## config.mk

```make
export PLATFORM = asap7
export DESIGN_NAME = trigger_capture_ctrl
export DESIGN_NICKNAME = d
export VERILOG_FILES = /design/src/rtl/trigger_capture_ctrl.sv
export SDC_FILE = /design/constraint.sdc
export NUM_CORES = 1
export LEC_CHECK = 0
export BUFFER_PORTS_ARGS = -buffer_cell BUFx2_ASAP7_75t_R
export CORE_AREA = 1 1 10.8 11
export CORNER = TC
export CTS_CLUSTER_DIAMETER = 8
export CTS_CLUSTER_SIZE = 24
export DETAILED_ROUTE_END_ITERATION = 8
export DIE_AREA = 0 0 11.8 12
export MAX_ROUTING_LAYER = M5
export PLACE_DENSITY = 0.74
export SYNTH_ARGS = -nofsm -noshare
export SYNTH_HDL_FRONTEND = slang
export SYNTH_SLANG_ARGS = --single-unit
```

## constraint.sdc

```tcl
# times in ps, capacitances in fF
create_clock -name clk -period 470 [get_ports clk]
set_clock_uncertainty 5 [all_clocks]
set_input_delay 23.5 -clock clk [delete_from_list [all_inputs] [get_ports clk]]
set_output_delay 23.5 -clock clk [all_outputs]
set_load 2 [all_outputs]
```

## src/rtl/trigger_capture_ctrl.sv

```systemverilog
// Trigger sequencing controller: N-frame confirm, beat-counted capture window, hold-off.
// Optional TRIG_TIMESTAMP_EN adds a free-running cycle counter latched on capture start.
module trigger_capture_ctrl #(
  parameter int CNT_W  = 16,
  parameter int CONF_W = 4
) (
  input  logic              clk,
  input  logic              reset_b,
  input  logic              arm,
  input  logic              abort,
  input  logic              t_valid,
  input  logic              trigger,
  input  logic              frame_done,
  input  logic [CONF_W-1:0] confirm_frames,
  input  logic [CNT_W-1:0]  capture_len,
  input  logic [CNT_W-1:0]  holdoff_len,
  output logic              capture_en,
  output logic              capture_done,
  output logic              busy,
  output logic [2:0]        state,
  output logic [CONF_W-1:0] hit_frames
`ifdef TRIG_TIMESTAMP_EN
  ,
  output logic [31:0]       timestamp
`endif
);

  typedef enum logic [2:0] {
    IDLE    = 3'd0,
    ARMED   = 3'd1,
    CONFIRM = 3'd2,
    CAPTURE = 3'd3,
    HOLDOFF = 3'd4
  } state_t;

  state_t              cur, nxt;
  logic                hit, hit_d;
  logic [CONF_W-1:0]   hits_d;
  logic [CNT_W-1:0]    cnt, cnt_d;
  logic [CNT_W-1:0]    win_len, win_len_d;
  logic                done_d;
  logic                frame_hit;
  logic [CONF_W:0]     hits_inc;
  logic [CONF_W-1:0]   eff_confirm;
  logic [CNT_W-1:0]    eff_capture, eff_holdoff;

  assign eff_confirm = (confirm_frames == '0) ? CONF_W'(1) : confirm_frames;
  assign eff_capture = (capture_len == '0) ? CNT_W'(1) : capture_len;
  assign eff_holdoff = (holdoff_len == '0) ? CNT_W'(1) : holdoff_len;
  // A hit landing on the frame_done cycle still belongs to the closing frame.
  assign frame_hit   = hit | (trigger & t_valid);
  assign hits_inc    = {1'b0, hit_frames} + (CONF_W + 1)'(1);
  assign state       = cur;

  always_comb begin
    nxt       = cur;
    hit_d     = 1'b0;
    hits_d    = hit_frames;
    cnt_d     = '0;
    win_len_d = win_len;
    done_d    = 1'b0;
    case (cur)
      IDLE: begin
        hits_d = '0;
        if (arm) nxt = ARMED;
      end
      ARMED, CONFIRM: begin
        if (!arm) begin
          nxt    = IDLE;
          hits_d = '0;
        end else if (frame_done) begin
          if (frame_hit) begin
            if (hits_inc >= {1'b0, eff_confirm}) begin
              nxt       = CAPTURE;
              hits_d    = '0;
              win_len_d = eff_capture;
            end else begin
              nxt    = CONFIRM;
              hits_d = (hit_frames == '1) ? hit_frames : hits_inc[CONF_W-1:0];
            end
          end else begin
            nxt    = ARMED;
            hits_d = '0;
          end
        end else begin
          hit_d = frame_hit;
        end
      end
      CAPTURE: begin
        cnt_d = cnt;
        if (t_valid) begin
          if (cnt == win_len - CNT_W'(1)) begin
            // win_len is reused for the hold-off length, sampled here on entry.
            nxt       = HOLDOFF;
            cnt_d     = '0;
            win_len_d = eff_holdoff;
            done_d    = 1'b1;
          end else begin
            cnt_d = cnt + CNT_W'(1);
          end
        end
      end
      HOLDOFF: begin
        if (cnt == win_len - CNT_W'(1)) nxt = arm ? ARMED : IDLE;
        else cnt_d = cnt + CNT_W'(1);
      end
      default: begin
        nxt    = IDLE;
        hits_d = '0;
      end
    endcase
    if (abort) begin
      nxt       = IDLE;
      hit_d     = 1'b0;
      hits_d    = '0;
      cnt_d     = '0;
      win_len_d = '0;
      done_d    = 1'b0;
    end
  end

  always_ff @(posedge clk) begin
    if (!reset_b) begin
      cur          <= IDLE;
      hit          <= 1'b0;
      hit_frames   <= '0;
      cnt          <= '0;
      win_len      <= '0;
      capture_done <= 1'b0;
      capture_en   <= 1'b0;
      busy         <= 1'b0;
    end else begin
      cur          <= nxt;
      hit          <= hit_d;
      hit_frames   <= hits_d;
      cnt          <= cnt_d;
      win_len      <= win_len_d;
      capture_done <= done_d;
      capture_en   <= (nxt == CAPTURE);
      busy         <= (nxt == CONFIRM) || (nxt == CAPTURE) || (nxt == HOLDOFF);
    end
  end

`ifdef TRIG_TIMESTAMP_EN
  logic [31:0] cyc;

  always_ff @(posedge clk) begin
    if (!reset_b) begin
      cyc       <= '0;
      timestamp <= '0;
    end else begin
      cyc <= cyc + 32'd1;
      if (nxt == CAPTURE && cur != CAPTURE) timestamp <= cyc;
    end
  end
`endif

endmodule

```

=== Yosys cells after proc, flatten, opt, wreduce, memory -nomap -nowiden ===
Cells that the tools add are included.

* Add/sub/neg operators: 3
* Order comparisons: 1
* Equal/unequal tests: 17
* Multiplexer cells: 31
* Bitwise operators: 8
* Reduce and logical (&&, ||, !) cells: 14

{| class="wikitable"
|+ Operator list
! operator !! count
|-
| 16-bit 2-to-1 mux || 10
|-
| 16-bit one-hot mux with 2 select lines || 2
|-
| 16-bit logical NOT || 2
|-
| 3-bit 2-to-1 mux || 8
|-
| 4-bit 2-to-1 mux || 6
|-
| 16-bit by 1-bit adder with 16-bit output, second input constant || 1
|-
| 16-bit == test || 1
|-
| 16-bit by 1-bit subtractor with 16-bit output, second input constant || 1
|-
| 3-bit by 2-bit == test with 1-bit output, second input constant || 4
|-
| 2-bit inequality test, second input constant || 6
|-
| 3-bit one-hot mux with 4 select lines || 1
|-
| 4-bit one-hot mux with 2 select lines || 1
|-
| 7-bit AND reduction || 1
|-
| 3-bit == test, second input constant || 2
|-
| 1-bit NOT || 6
|-
| 2-bit OR reduction || 3
|-
| 4-bit by 1-bit adder with 5-bit output, second input constant || 1
|-
| 5-bit by 4-bit greater-or-equal comparator with 1-bit output || 1
|-
| 5-bit inequality test, second input constant || 1
|-
| 5-bit OR reduction || 1
|-
| 4-bit == test, second input constant || 1
|-
| 4-bit logical NOT || 1
|-
| 4-bit OR reduction || 1
|-
| 3-bit by 1-bit == test with 1-bit output, second input constant || 1
|-
| 8 further kinds || 11
|}

* Register bits after elaboration: 43
* Input port bits: 43
* Logic and storage cells: 82

=== Depth between registers and ports, before layout ===
Gate-level depths: netlist of the first run.

* Word-level depth: 12
* Depth in mapped cells: 10

=== Worst setup path after synthesis of the first run ===
OpenSTA, ideal clock, no wires.

* Path type: register to register
* Start point: reg win_len[4]
* End point: reg win_len[2]
* Library setup time: 20.2 ps
* Arrival: 390.3 ps
* Required time: 444.8 ps
* Slack: 54.5 ps
* Stages on the path, launching flop included: 11
* Buffers on the path: 3
* Period minus slack after synthesis: 415.5 ps
* Cells stage by stage: DFFHQNx1 > AND4x1 > BUFx6f > AND4x2 > XNOR2x2 > OA211x2 > OR5x1 > BUFx6f > NAND2x2 > BUFx3 > OA211x2

* Word-level cells in the longest chain between the ends: 4

{| class="wikitable"
|+ RTL lines
! item !! RTL line !! text
|-
| from (decl) || 40 || <nowiki>logic [CNT_W-1:0] win_len, win_len_d;</nowiki>
|-
| from (signal assigned) || 137 || <nowiki>win_len <= win_len_d;</nowiki>
|-
| 16-bit by 1-bit subtractor with 16-bit output || 92 || <nowiki>if (cnt == win_len - CNT_W'(1)) begin</nowiki>
|-
| 16-bit == test || 92 ||
|-
| 2-bit inequality test (no line) || -- ||
|-
| 7-bit AND reduction (no line) || -- ||
|}

Every way passes these cells.
A chain may end at the register's enable or synchronous reset.

=== Final worst setup path of the first run ===
* Start point: reg win_len[5]
* End point: reg win_len[15]

The elaborated chain is that of the path after synthesis.

==> metrics.md, run 1 <==
| Metric | Value |
|---|---|
| Hold_buf cts | 6 |
| Outcome | complete, no violations |
| Worst-skew pair later-pin latency | 56 ps |
| Netlist Area Pre-Place | 48.5 µm² |
| Largest cells by area after synthesis | DFFHQNx1 (26%), OA211x2 (6.0%), INVx1 (5.2%) |
| Cts bufs inserted | 5 |
| Reg clk slew, reported paths | 39 ps |
| Crit-path max FO | 15 |
| Hold crit path type | input port to flop |
| Nets | 497 |
| Syn. warnings | 1 |
| Core Util, Final | 57.2% |
| Reg power frac | 57.7% |
| Post-synth top cells | INVx1 (58), DFFHQNx1 (43), AND2x2 (26) |
| Setup crit start kind | flop |
| Hold path startpoint | abort |
| Post-layout power | 0.187 mW |
| Fin. max-slew vios | 0 |
| Number of remaining DRC errors | 0 |
| PostCTS Resize Cnt | 0 |
| Fmax | 2270 MHz |
| Row cnt | 36 |
| Yosys reg bits | 43 |
| Share of cells above drive strength 1 | 40.0% |
| CP arrival | 491 ps |
| Largest net degree at the start of global routing | 41 |
| Avg Synthesized Cell Area | 0.121 µm² |
| Vias after detailed routing | 3963 |
| Internal power | 0.142 mW |
| Worst slew pin tran | 139 ps |
| Full die area | 142 µm² |
| Routed length on M3 | 484 µm |
| Crit end category | flop |
| First-pass GRT wire length | 1.63 mm |
| ANT cells | 0 |
| Final GP Congestion | 0.657 |
| Fraction of registers with async set or reset after synthesis | 0% |
| DR WL M4 | 82 µm |
| Synth cell types | 41 |
| RR Startpoint | win_len[5]$_SDFFE_PP0P_ |
| Port Buf Inserts | 52 |
| Area grow syn2layout | 12.0% |
| Bufs on Longest Clock Path | 2 |
| Total gr overflow | 0 |
| Crit path launch | win_len[5]$_SDFFE_PP0P_ |
| Comb power frac | 10.1% |
| Starting DRT DRC Count | 162 |
| Maximum VDD drop | 1.00 mV |
| Count leader, synth | INVx1 |
| Final WS setup | 29.7 ps |
| Biggest area consumer among synthesized cells | DFFHQNx1 |
| Routed wire per std cell | 1.87 µm |
| Htree depth | 2 |
| Sw Ratio | 24.0% |
| Vias in the first global route | 3612 |
| Die Y-Extent | 12 µm |
| Final Routed Wirelength | 988 µm |
| Register area share after synthesis | 25.9% |
| Synth top area share | 25.9% |
| Worst Path Buf+Inv | 1 |
| Core ar. | 95.0 µm² |
| CP cell instances | AND4x1, AND4x2, XNOR2x2, OA211x2, OR5x1, BUFx3, AO221x1, OA211x2 |
| Tcrit/Tclk final | 93.7% |
| Main synth FF type | DFFHQNx1 |
| Power Density | 3440 mW/mm² |
| Final min period | 440 ps |
| Critical Path RT | 520 ps |
| Fillers | 506 |
| Setup Viol. Count Final | 0 |
| Post CTS Setup Buffer Count | 0 |
| Final Hold Fails | 0 |
| RSZ-0062 raised after global routing | no |
| Die W | 11.8 µm |
| Setup TNS | 0 ps |
| R2r setup slk | 30 ps |
| Total track usage | 11.1% |
| Syn Inst Count | 402 |
| Relative slew slack | 56.6% |
| Max-cap violations | 0 |
| Crit path top cell by count | OA211x2 |
| WL M2 | 392 µm |
| Crit Path Category | flop to flop |
| Clock net sink count | 43 |
| Initial Util | 51.0% |
| Ports | 53 |
| HPWL after DPL | 778 µm |
| Delay-heaviest family, CP | simple AND/OR/NAND/NOR gates |
| Root buffer cell | BUFx2 |
| Worst path max stage delay | 67 ps |
| Psw | 0.0449 mW |
| CP max stage cell | DFFHQNx1 |
| CTS tree | built |
| Post-route ant nets | 0 |
| DR pass1 iterations | 4 |
| Clk pwr share | 32.2% |
| Syn nets | 445 |
| Via-per-instance ratio | 7.52 |
| Lkg Pwr | 53.6 nW |
| Pre-CTS setup slack | 38.0 ps |
[path summary, 6_finish.rpt]
check                                           endpoint  cells after the start
worst min-delay path                cnt[15]$_SDFFE_PP0P_                      5
worst max register to register  win_len[15]$_SDFFE_PP0P_                      8
worst max-delay path            win_len[15]$_SDFFE_PP0P_                      8
worst min register to register      cnt[10]$_SDFFE_PP0P_                      2
[power by group through the flow]
| stage | clock network [mW] | logic, mW | registers [mW] |
|---|---|---|---|
| floorplan | 0 | 0.00966 | 0.112 |
| global placement | 0 | 0.0179 | 0.113 |
| detailed placement | 0 | 0.0179 | 0.113 |
| CTS | 0.0611 | 0.0186 | 0.108 |
| global route | 0.0640 | 0.0196 | 0.108 |
| finish | 0.0601 | 0.0189 | 0.108 |
[routing by layer]
metal	vias up	global-route usage [%]	part of all wire, %
M7	-	-	0
M6	0	-	0
M5	0	2.23	2.8
M4	35	2.12	8.3
M3	252	17.1	49
M2	2093	19.9	40
M1	1583	-	-
[through the flow]
stage          instances  instance area, µm²  hold WS (ps)
6_report             527                54.3          9.46
5_1_grt              527                54.3          9.87
4_1_cts              526                54.2         0.573
3_5_place_dp         512                53.0          47.5
3_3_place_gp         512                53.0          47.9
2_1_floorplan        402                48.5          20.6
[cell families (layout without fill, tap and decap cells)]
group           count (synthesis)  after routing  share of synthesized area, %
fa+ha+maj                       2              2                         0.541
simple gates                  150            150                          30.3
compound gates                105            105                          26.5
xor+xnor                       22             22                          7.28
flops                          43             43                          25.9
buf+inv                        80            133                          9.47
[registers in the layout (all words and copies together), names as in the netlist]
| register | count |
|---|---|
| busy | 1 |
| hit_frames | 4 |
| hit | 1 |
| state | 3 |
| cnt | 16 |
| capture_done | 1 |
| win_len | 16 |
| capture_en | 1 |
[final cells by class]
cell class | instances | area [µm²] | share of cell area (%)
repair buffers | 67 | 5.00 | 9.21
multi-input cells | 279 | 31.4 | 57.8
flip-flops and latches | 43 | 12.5 | 23.1
well taps | 72 | 2.10 | 3.87
clock buffers | 7 | 0.685 | 1.26
inverters | 58 | 2.54 | 4.67
clock inverters | 1 | 0.0729 | 0.134
[layout by cell type, fill, tap and decap left out, types with 2 or more instances in the layout]
master	count
AND5x1	4
BUFx2	64
OA21x2	9
XNOR2x2	10
NOR3x1	3
AO32x1	15
NAND3x1	3
AO221x1	16
NOR2x1	14
OAI21x1	5
OAI22x1	2
AND2x2	26
AO22x1	4
OR3x1	17
DFFHQNx1	43
AND4x2	5
AOI211x1	2
OR4x1	14
AND3x1	11
XOR2x2	12
AND4x1	16
OA211x2	25
OA31x2	3
NAND2x1	14
BUFx3	8
AO21x1	13
INVx1	58
OR2x2	9
AOI21x1	9
OR5x1	9
MAJx2	2
[worst min-delay path, delay by kind of cell]
family	cells	cell delay, ps
buffers and inverters	2	21
AOI/OAI and AO/OA	1	20
and+or+nand+nor	2	25
Power figures use the tool's default switching activity.
==> inputs of run 2 (changes only) <==
==> config.mk (replaced) <==
export PLATFORM = asap7
export DESIGN_NAME = trigger_capture_ctrl
export DESIGN_NICKNAME = d
export VERILOG_FILES = /design/src/rtl/trigger_capture_ctrl.sv
export SDC_FILE = /design/constraint.sdc
export NUM_CORES = 1
export LEC_CHECK = 0
export ABC_AREA = 1
export BUFFER_PORTS_ARGS = -buffer_cell BUFx2_ASAP7_75t_R
export CORE_AREA = 1 1 11.7 11.9
export CORNER = TC
export CTS_CLUSTER_DIAMETER = 8
export CTS_CLUSTER_SIZE = 24
export DETAILED_ROUTE_END_ITERATION = 8
export DIE_AREA = 0 0 12.7 12.9
export MAX_ROUTING_LAYER = M5
export PLACE_DENSITY = 0.73
export SYNTH_ARGS = -nofsm -noshare
export SYNTH_HDL_FRONTEND = slang
export SYNTH_SLANG_ARGS = --single-unit
==> run 2 against run 1 <==
Net effect:
- setup slack better by 5.6 ps
- die area up 16%
- cell count up 21%
- via count up 2.9%
- register-to-register slack better by 6 ps
- critical path type unchanged
- largest cell class unchanged
==> metrics.md, run 2 <==
| Metric | Value |
|---|---|
| Setup Viol. Count Final | 0 |
| Setup TNS | 0 ps |
| Power Density | 3050 mW/mm² |
| CP arrival | 473 ps |
| Hold EP | cnt[3]$_SDFFE_PP0P_ |
| Biggest area consumer among synthesized cells | DFFHQNx1 |
| Hold path startpoint | t_valid |
| Htree depth | 2 |
| Post-route ant nets | 0 |
| DR pass1 iterations | 2 |
| Internal power | 0.147 mW |
| Xor/xnor share of the synthesized area | 8.06% |
| DP Cell Count | 628 |
| Full die area | 164 µm² |
| Adder-Cell Fraction of Synth Area | 0% |
| Largest net degree at the start of global routing | 19 |
| Crit-path max FO | 11 |
| Final min period | 435 ps |
| Hold_buf cts | 0 |
| Sw Ratio | 24.6% |
| Syn Inst Count | 508 |
| Netlist Area Pre-Place | 58.1 µm² |
| Final Hold Fails | 0 |
| Largest family of logic cells by synthesized area | simple AND/OR/NAND/NOR gates |
| Routed wire per std cell | 1.70 µm |
| Most common cell after layout, fill and taps aside | INVx1 |
| RSZ-0062 raised after global routing | no |
| Avg Synthesized Cell Area | 0.114 µm² |
| Final Routed Wirelength | 1.08 mm |
| Compound-cell area share of the yosys netlist | 21.8% |
| Crit Path Category | flop to flop |
| Initial Util | 50.6% |
| Die W | 12.7 µm |
| Worst-skew pair later-pin latency | 57 ps |
| Core ar. | 115 µm² |
| Area grow syn2layout | 10.0% |
| Synth cell types | 29 |
| Cell Count, Final, Fillers Out | 636 |
| Lkg Pwr | 57.8 nW |
| Reg power frac | 55.5% |
| Hold crit path type | input port to flop |
| Die Y-Extent | 12.9 µm |
| Max-cap violations | 0 |
| Vias in the first global route | 4080 |
| Fraction of registers with async set or reset after synthesis | 0% |
| CTS tree | built |
| Outcome | complete, no violations |
| Crit end category | flop |
| Vias after detailed routing | 4076 |
| Yosys reg bits | 43 |
| Count leader, synth | INVx1 |
| Number of remaining DRC errors | 0 |
| First-pass GRT wire length | 1.82 mm |
| Register area share after synthesis | 21.6% |
| Largest cells by area after synthesis | DFFHQNx1 (22%), NOR2x1 (8.9%), AOI21x1 (8.8%) |
| Relative slew slack | 48.4% |
| Synth top area share | 21.6% |
| Fin. max-slew vios | 0 |
| Post CTS Setup Buffer Count | 0 |
| Psw | 0.0478 mW |
| Cts bufs inserted | 5 |
| Final GP Congestion | 0.633 |
| PostCTS Resize Cnt | 0 |
| Starting DRT DRC Count | 89 |
| Largest regs | cnt: 16 flops, win_len: 16 flops, hit_frames: 4 flops |
| Worst slew pin tran | 165 ps |
| Bufs on Longest Clock Path | 2 |
| Clk pwr share | 32.9% |
| WL M2 | 437 µm |
| Row cnt | 40 |
| R2r setup slk | 35 ps |
| Tcrit/Tclk final | 92.5% |
| HPWL after DPL | 925 µm |
| Syn nets | 551 |
| Post-synth top cells | INVx1 (74), NOR2x1 (59), NAND2x1 (56) |
| Share of cells above drive strength 1 | 23.4% |
| Reg clk slew, reported paths | 25 ps |
| Root buffer cell | BUFx4 |
| Via-per-instance ratio | 6.41 |
| Nets | 598 |
| DR WL M4 | 54 µm |
| Hold Path Cell Cnt | 3 |
| Maximum VDD drop | 1.45 mV |
| Setup crit start kind | flop |
| RR Startpoint | win_len[1]$_SDFFE_PP0P_ |
| Post-synthesis simple-gate area fraction | 39.4% |
| Comb power frac | 11.6% |
| Total gr overflow | 0 |
| Syn. warnings | 1 |
| ANT cells | 0 |
| Most frequent cells in the layout | INVx1 (74), NOR2x1 (59), NAND2x1 (56), BUFx2 (53), AOI21x1 (44) |
| Fmax | 2300 MHz |
| Clock net sink count | 43 |
| Main synth FF type | DFFHQNx1 |
| Total track usage | 10.9% |
| Critical Path RT | 508 ps |
| Top Metal Used | M5 |
| Ports | 53 |
| Fillers | 613 |
| Routed length on M3 | 559 µm |
| Port Buf Inserts | 52 |
| Worst R2R Path Depth | 13 |
| RR Endpoint | cnt[4]$_SDFFE_PP0P_ |
-- run 2: cell types whose count changed in the layout (fill, tap and decap cells not counted), sizes merged, moves of 15 or more --
cell   delta
AOI21    +35
AND4     -20
AO32     -15
INV      +18
NOR2     +48
NAND2    +46
OAI21    +30
AO221    -16
OA211    -25
NAND3    +23
-- run 2: worst max-delay path by stage --
stage,start,endpoint,slack (ps),cells after the start
CTS,win_len[2]$_SDFFE_PP0P_,cnt[10]$_SDFFE_PP0P_,34,13
floorplan,win_len[1]$_SDFFE_PP0P_,win_len[0]$_SDFFE_PP0P_,69,14
global placement,win_len[2]$_SDFFE_PP0P_,cnt[4]$_SDFFE_PP0P_,52,13
detailed placement,win_len[1]$_SDFFE_PP0P_,cnt[4]$_SDFFE_PP0P_,42,13
global route,win_len[2]$_SDFFE_PP0P_,cnt[4]$_SDFFE_PP0P_,10,13
finish,win_len[1]$_SDFFE_PP0P_,cnt[4]$_SDFFE_PP0P_,35,13
-- run 2: power groups by stage --
stage	combinational [mW]	sequential (mW)	clock, mW
5_1_grt	0.0236	0.108	0.0677
4_1_cts	0.0225	0.108	0.0647
2_1_floorplan	0.0136	0.113	0
3_3_place_gp	0.0223	0.113	0
6_report	0.0225	0.108	0.0641
3_5_place_dp	0.0224	0.113	0
-- run 2: layout make-up --
type,count,area [µm²],share of cell area [%]
well taps,80,2.33,3.65
repair buffers,60,4.55,7.12
clock buffers,8,0.816,1.28
inverters,77,3.41,5.34
multi-input cells,368,40.3,63.0
flip-flops and latches,43,12.5,19.6
-- run 2: logic make-up after synthesis --
logic type                count (synthesis)
AOI/OAI and AO/OA                       115
buffers and inverters                    97
xor gates and xnor gates                 29
DFF                                      43
and+or+nand+nor                         224
-- run 2: per-layer routing --
metal  track usage (%)  vias to the layer above
M6                   -                        0
M4                1.49                       33
M5                1.84                        0
M2                18.8                     2162
M7                   -                        -
M1                   -                     1730
M3                18.1                      151
-- run 2: critical path, stage by stage (launching register included) --
cell and delay, ps:
DFFHQNx1 74, NAND2x2 35, NOR2x2 39, NAND2x2 33, NOR2x2 20, AOI21x1 24
NAND2x1 21, NAND2x1 18, NOR2x1 18, NAND2x1 19, OAI21x1 14, INVx1 56
NAND2x1 22, AOI21x1 15
-- run 2: through the flow --
| stage | cell area [µm²] | setup slack [ps] | power [mW] | hold WS (ps) | utilization (%) |
|---|---|---|---|---|---|
| floorplan | 58.1 | 68.7 | 0.126 | 37.2 | - |
| global placement | 63.1 | 51.6 | 0.135 | 59.4 | 54.9 |
| detailed placement | 63.1 | 42.4 | 0.135 | 60.9 | 54.9 |
| CTS | 63.9 | 34.5 | 0.195 | 3.12 | 55.6 |
| global route | 63.9 | 10.1 | 0.199 | 3.90 | 55.6 |
| finish | 63.9 | 35.2 | 0.195 | 5.06 | 55.6 |
==> inputs of run 3 (changes only) <==
==> config.mk (replaced) <==
export PLATFORM = asap7
export DESIGN_NAME = trigger_capture_ctrl
export DESIGN_NICKNAME = d
export VERILOG_FILES = /design/src/rtl/trigger_capture_ctrl.sv
export SDC_FILE = /design/constraint.sdc
export NUM_CORES = 1
export LEC_CHECK = 0
export BUFFER_PORTS_ARGS = -buffer_cell BUFx2_ASAP7_75t_R
export CELL_PAD_IN_SITES_DETAIL_PLACEMENT = 2
export CELL_PAD_IN_SITES_GLOBAL_PLACEMENT = 2
export CORE_AREA = 1 1 12.6 12.8
export CORNER = TC
export CTS_CLUSTER_DIAMETER = 8
export CTS_CLUSTER_SIZE = 24
export DETAILED_ROUTE_END_ITERATION = 8
export DIE_AREA = 0 0 13.6 13.8
export MAX_ROUTING_LAYER = M5
export PLACE_DENSITY_LB_ADDON = 0.1
export SYNTH_ARGS = -nofsm -noshare
export SYNTH_HDL_FRONTEND = slang
export SYNTH_SLANG_ARGS = --single-unit
==> run 3 against run 2 <==
Net effect:
- register-to-register slack worse by 7 ps
- highest routed layer unchanged
- combinational power down 16%
- largest power group unchanged
- sequential power about the same
- fmax down 1.5%
- cell area down 14%
- largest cell class unchanged
==> metrics.md, run 3 (synthesis results as in run 1) <==
| Metric | Value |
|---|---|
| Outcome | complete, no violations |
| Power Density | 3600 mW/mm² |
| Relative slew slack | 54.5% |
| Nets | 495 |
| Post CTS Setup Buffer Count | 0 |
| Worst-skew pair later-pin latency | 58 ps |
| Routed wire per std cell | 2.24 µm |
| Crit Path Category | flop to flop |
| Crit-path max FO | 15 |
| Hold crit path type | input port to flop |
| Worst slew pin tran | 145 ps |
| Largest net degree at the start of global routing | 41 |
| CTS tree | built |
| Area grow syn2layout | 12.8% |
| Crit path top cell by count | OA211x2 |
| DR pass1 iterations | 4 |
| Vias after detailed routing | 3878 |
| Full die area | 188 µm² |
| Die Y-Extent | 13.8 µm |
| Final Routed Wirelength | 1.21 mm |
| Most frequent cells in the layout | INVx1 (58), BUFx2 (57), DFFHQNx1 (43), AND2x2 (26), OA211x2 (25) |
| Vias in the first global route | 3974 |
| HPWL after DPL | 956 µm |
| Worst R2R Path Depth | 8 |
| First-pass GRT wire length | 1.95 mm |
| Storage cell area | 12.5 µm² |
| Hold Path Cell Cnt | 4 |
| Starting DRT DRC Count | 137 |
| CP arrival | 493 ps |
| Design area | 54.7 µm² |
| Max-cap violations | 0 |
| Port Buf Inserts | 52 |
| Hold path startpoint | abort |
| Reg power frac | 54.8% |
| Bufs on Longest Clock Path | 2 |
| Row cnt | 43 |
| Root buffer cell | BUFx4 |
| Internal power | 0.150 mW |
| CP max stage cell | AND4x1 |
| RR Endpoint | win_len[7]$_SDFFE_PP0P_ |
| Most common cell after layout, fill and taps aside | INVx1 |
| PostCTS Resize Cnt | 0 |
| Psw | 0.0466 mW |
| Final GP Congestion | 0.593 |
| Setup Viol. Count Final | 0 |
| Final Hold Fails | 0 |
| Setup TNS | 0 ps |
| Die W | 13.6 µm |
| Total track usage | 10.5% |
| Comb power frac | 9.5% |
| Reg clk slew, reported paths | 27 ps |
| RR Startpoint | win_len[5]$_SDFFE_PP0P_ |
| Fmax | 2270 MHz |
| RSZ-0062 raised after global routing | no |
| Maximum VDD drop | 1.29 mV |
| Post-placement cell area | 53.4 µm² |
| Core ar. | 134 µm² |
| Crit end category | flop |
| Number of remaining DRC errors | 0 |
| Via-per-instance ratio | 7.19 |
| Setup crit start kind | flop |
| Largest regs | cnt: 16 flops, win_len: 16 flops, hit_frames: 4 flops |
| Hold_buf cts | 5 |
| Ports | 53 |
| Htree depth | 2 |
| CP cell instances | AND4x1, AND4x2, XNOR2x2, OA211x2, OR5x1, BUFx3, AO221x1, OA211x2 |
| Clk pwr share | 35.6% |
| Total gr overflow | 0 |
| Multi-input logic area | 31.4 µm² |
| R2r setup slk | 29 ps |
| Hold EP | hit_frames[2]$_SDFFE_PP0P_ |
| Fin. max-slew vios | 0 |
| Share of cells above drive strength 1 | 39.7% |
| Worst Path Buf+Inv | 1 |
| Post-route ant nets | 0 |
| Initial Util | 36.1% |
| Worst path max stage delay | 65 ps |
| Clock net sink count | 43 |
| Cts bufs inserted | 5 |
| Tcrit/Tclk final | 93.9% |
| Fillers | 850 |
| Delay-heaviest family, CP | simple AND/OR/NAND/NOR gates |
| Critical Path RT | 522 ps |
| Sw Ratio | 23.6% |
| ANT cells | 0 |
| Final min period | 441 ps |
| Lkg Pwr | 53.7 nW |
==> run 3: how the worst max path moves through the flow <==
stage	from	to	slack, ps	cells after the start
6_report	win_len[5]$_SDFFE_PP0P_	win_len[7]$_SDFFE_PP0P_	29	8
5_1_grt	win_len[5]$_SDFFE_PP0P_	win_len[7]$_SDFFE_PP0P_	16	8
4_1_cts	win_len[5]$_SDFFE_PP0P_	win_len[7]$_SDFFE_PP0P_	31	8
3_5_place_dp	win_len[5]$_SDFFE_PP0P_	win_len[7]$_SDFFE_PP0P_	35	8
3_3_place_gp	win_len[5]$_SDFFE_PP0P_	win_len[7]$_SDFFE_PP0P_	42	8
2_1_floorplan	win_len[4]$_SDFFE_PP0P_	win_len[2]$_SDFFE_PP0P_	55	10
==> run 3: routing by layer <==
metal  vias up  global-route usage, %  routed length, µm
M7           -                      -                  0
M6           0                      -                  0
M5           0                   1.78                 25
M4          24                   1.68                 53
M3         137                   15.8                574
M2        2138                   19.9                551
M1        1579                      -                  -
==> run 3: cell type report <==
cell class              count  share of cell area (%)
clock inverters             1                   0.133
flip-flops and latches     43                    22.9
clock buffers               7                    1.52
multi-input cells         279                    57.3
well taps                  86                    4.58
repair buffers             65                    8.88
inverters                  58                    4.64
==> run 3: through the flow <==
stage	cells	hold slack [ps]	util [%]	worst slack, ps	total power [mW]
after floorplan	402	20.6	-	54.5	0.122
after detailed placement	526	48.6	39.8	35.5	0.131
after global routing	539	1.34	40.8	16.4	0.203
after global placement	526	48.2	39.8	41.8	0.131
final	539	2.04	40.8	28.6	0.197
after CTS	539	0.00957	40.8	31.2	0.198
==> run 3: power by group through the flow <==
stage | combinational [mW] | sequential, mW | clock [mW]
5_1_grt | 0.0198 | 0.108 | 0.0748
3_5_place_dp | 0.0183 | 0.113 | 0
2_1_floorplan | 0.00966 | 0.112 | 0
3_3_place_gp | 0.0182 | 0.113 | 0
6_report | 0.0188 | 0.108 | 0.0702
4_1_cts | 0.0188 | 0.108 | 0.0712
==> run 3: worst reg2reg max path, stage delays in order (launching register included) <==
cell and delay [ps]:
DFFHQNx1 64, AND4x1 65, AND4x2 53, XNOR2x2 38, OA211x2 39, OR5x1 64, BUFx3 39, AO221x1 38
OA211x2 36
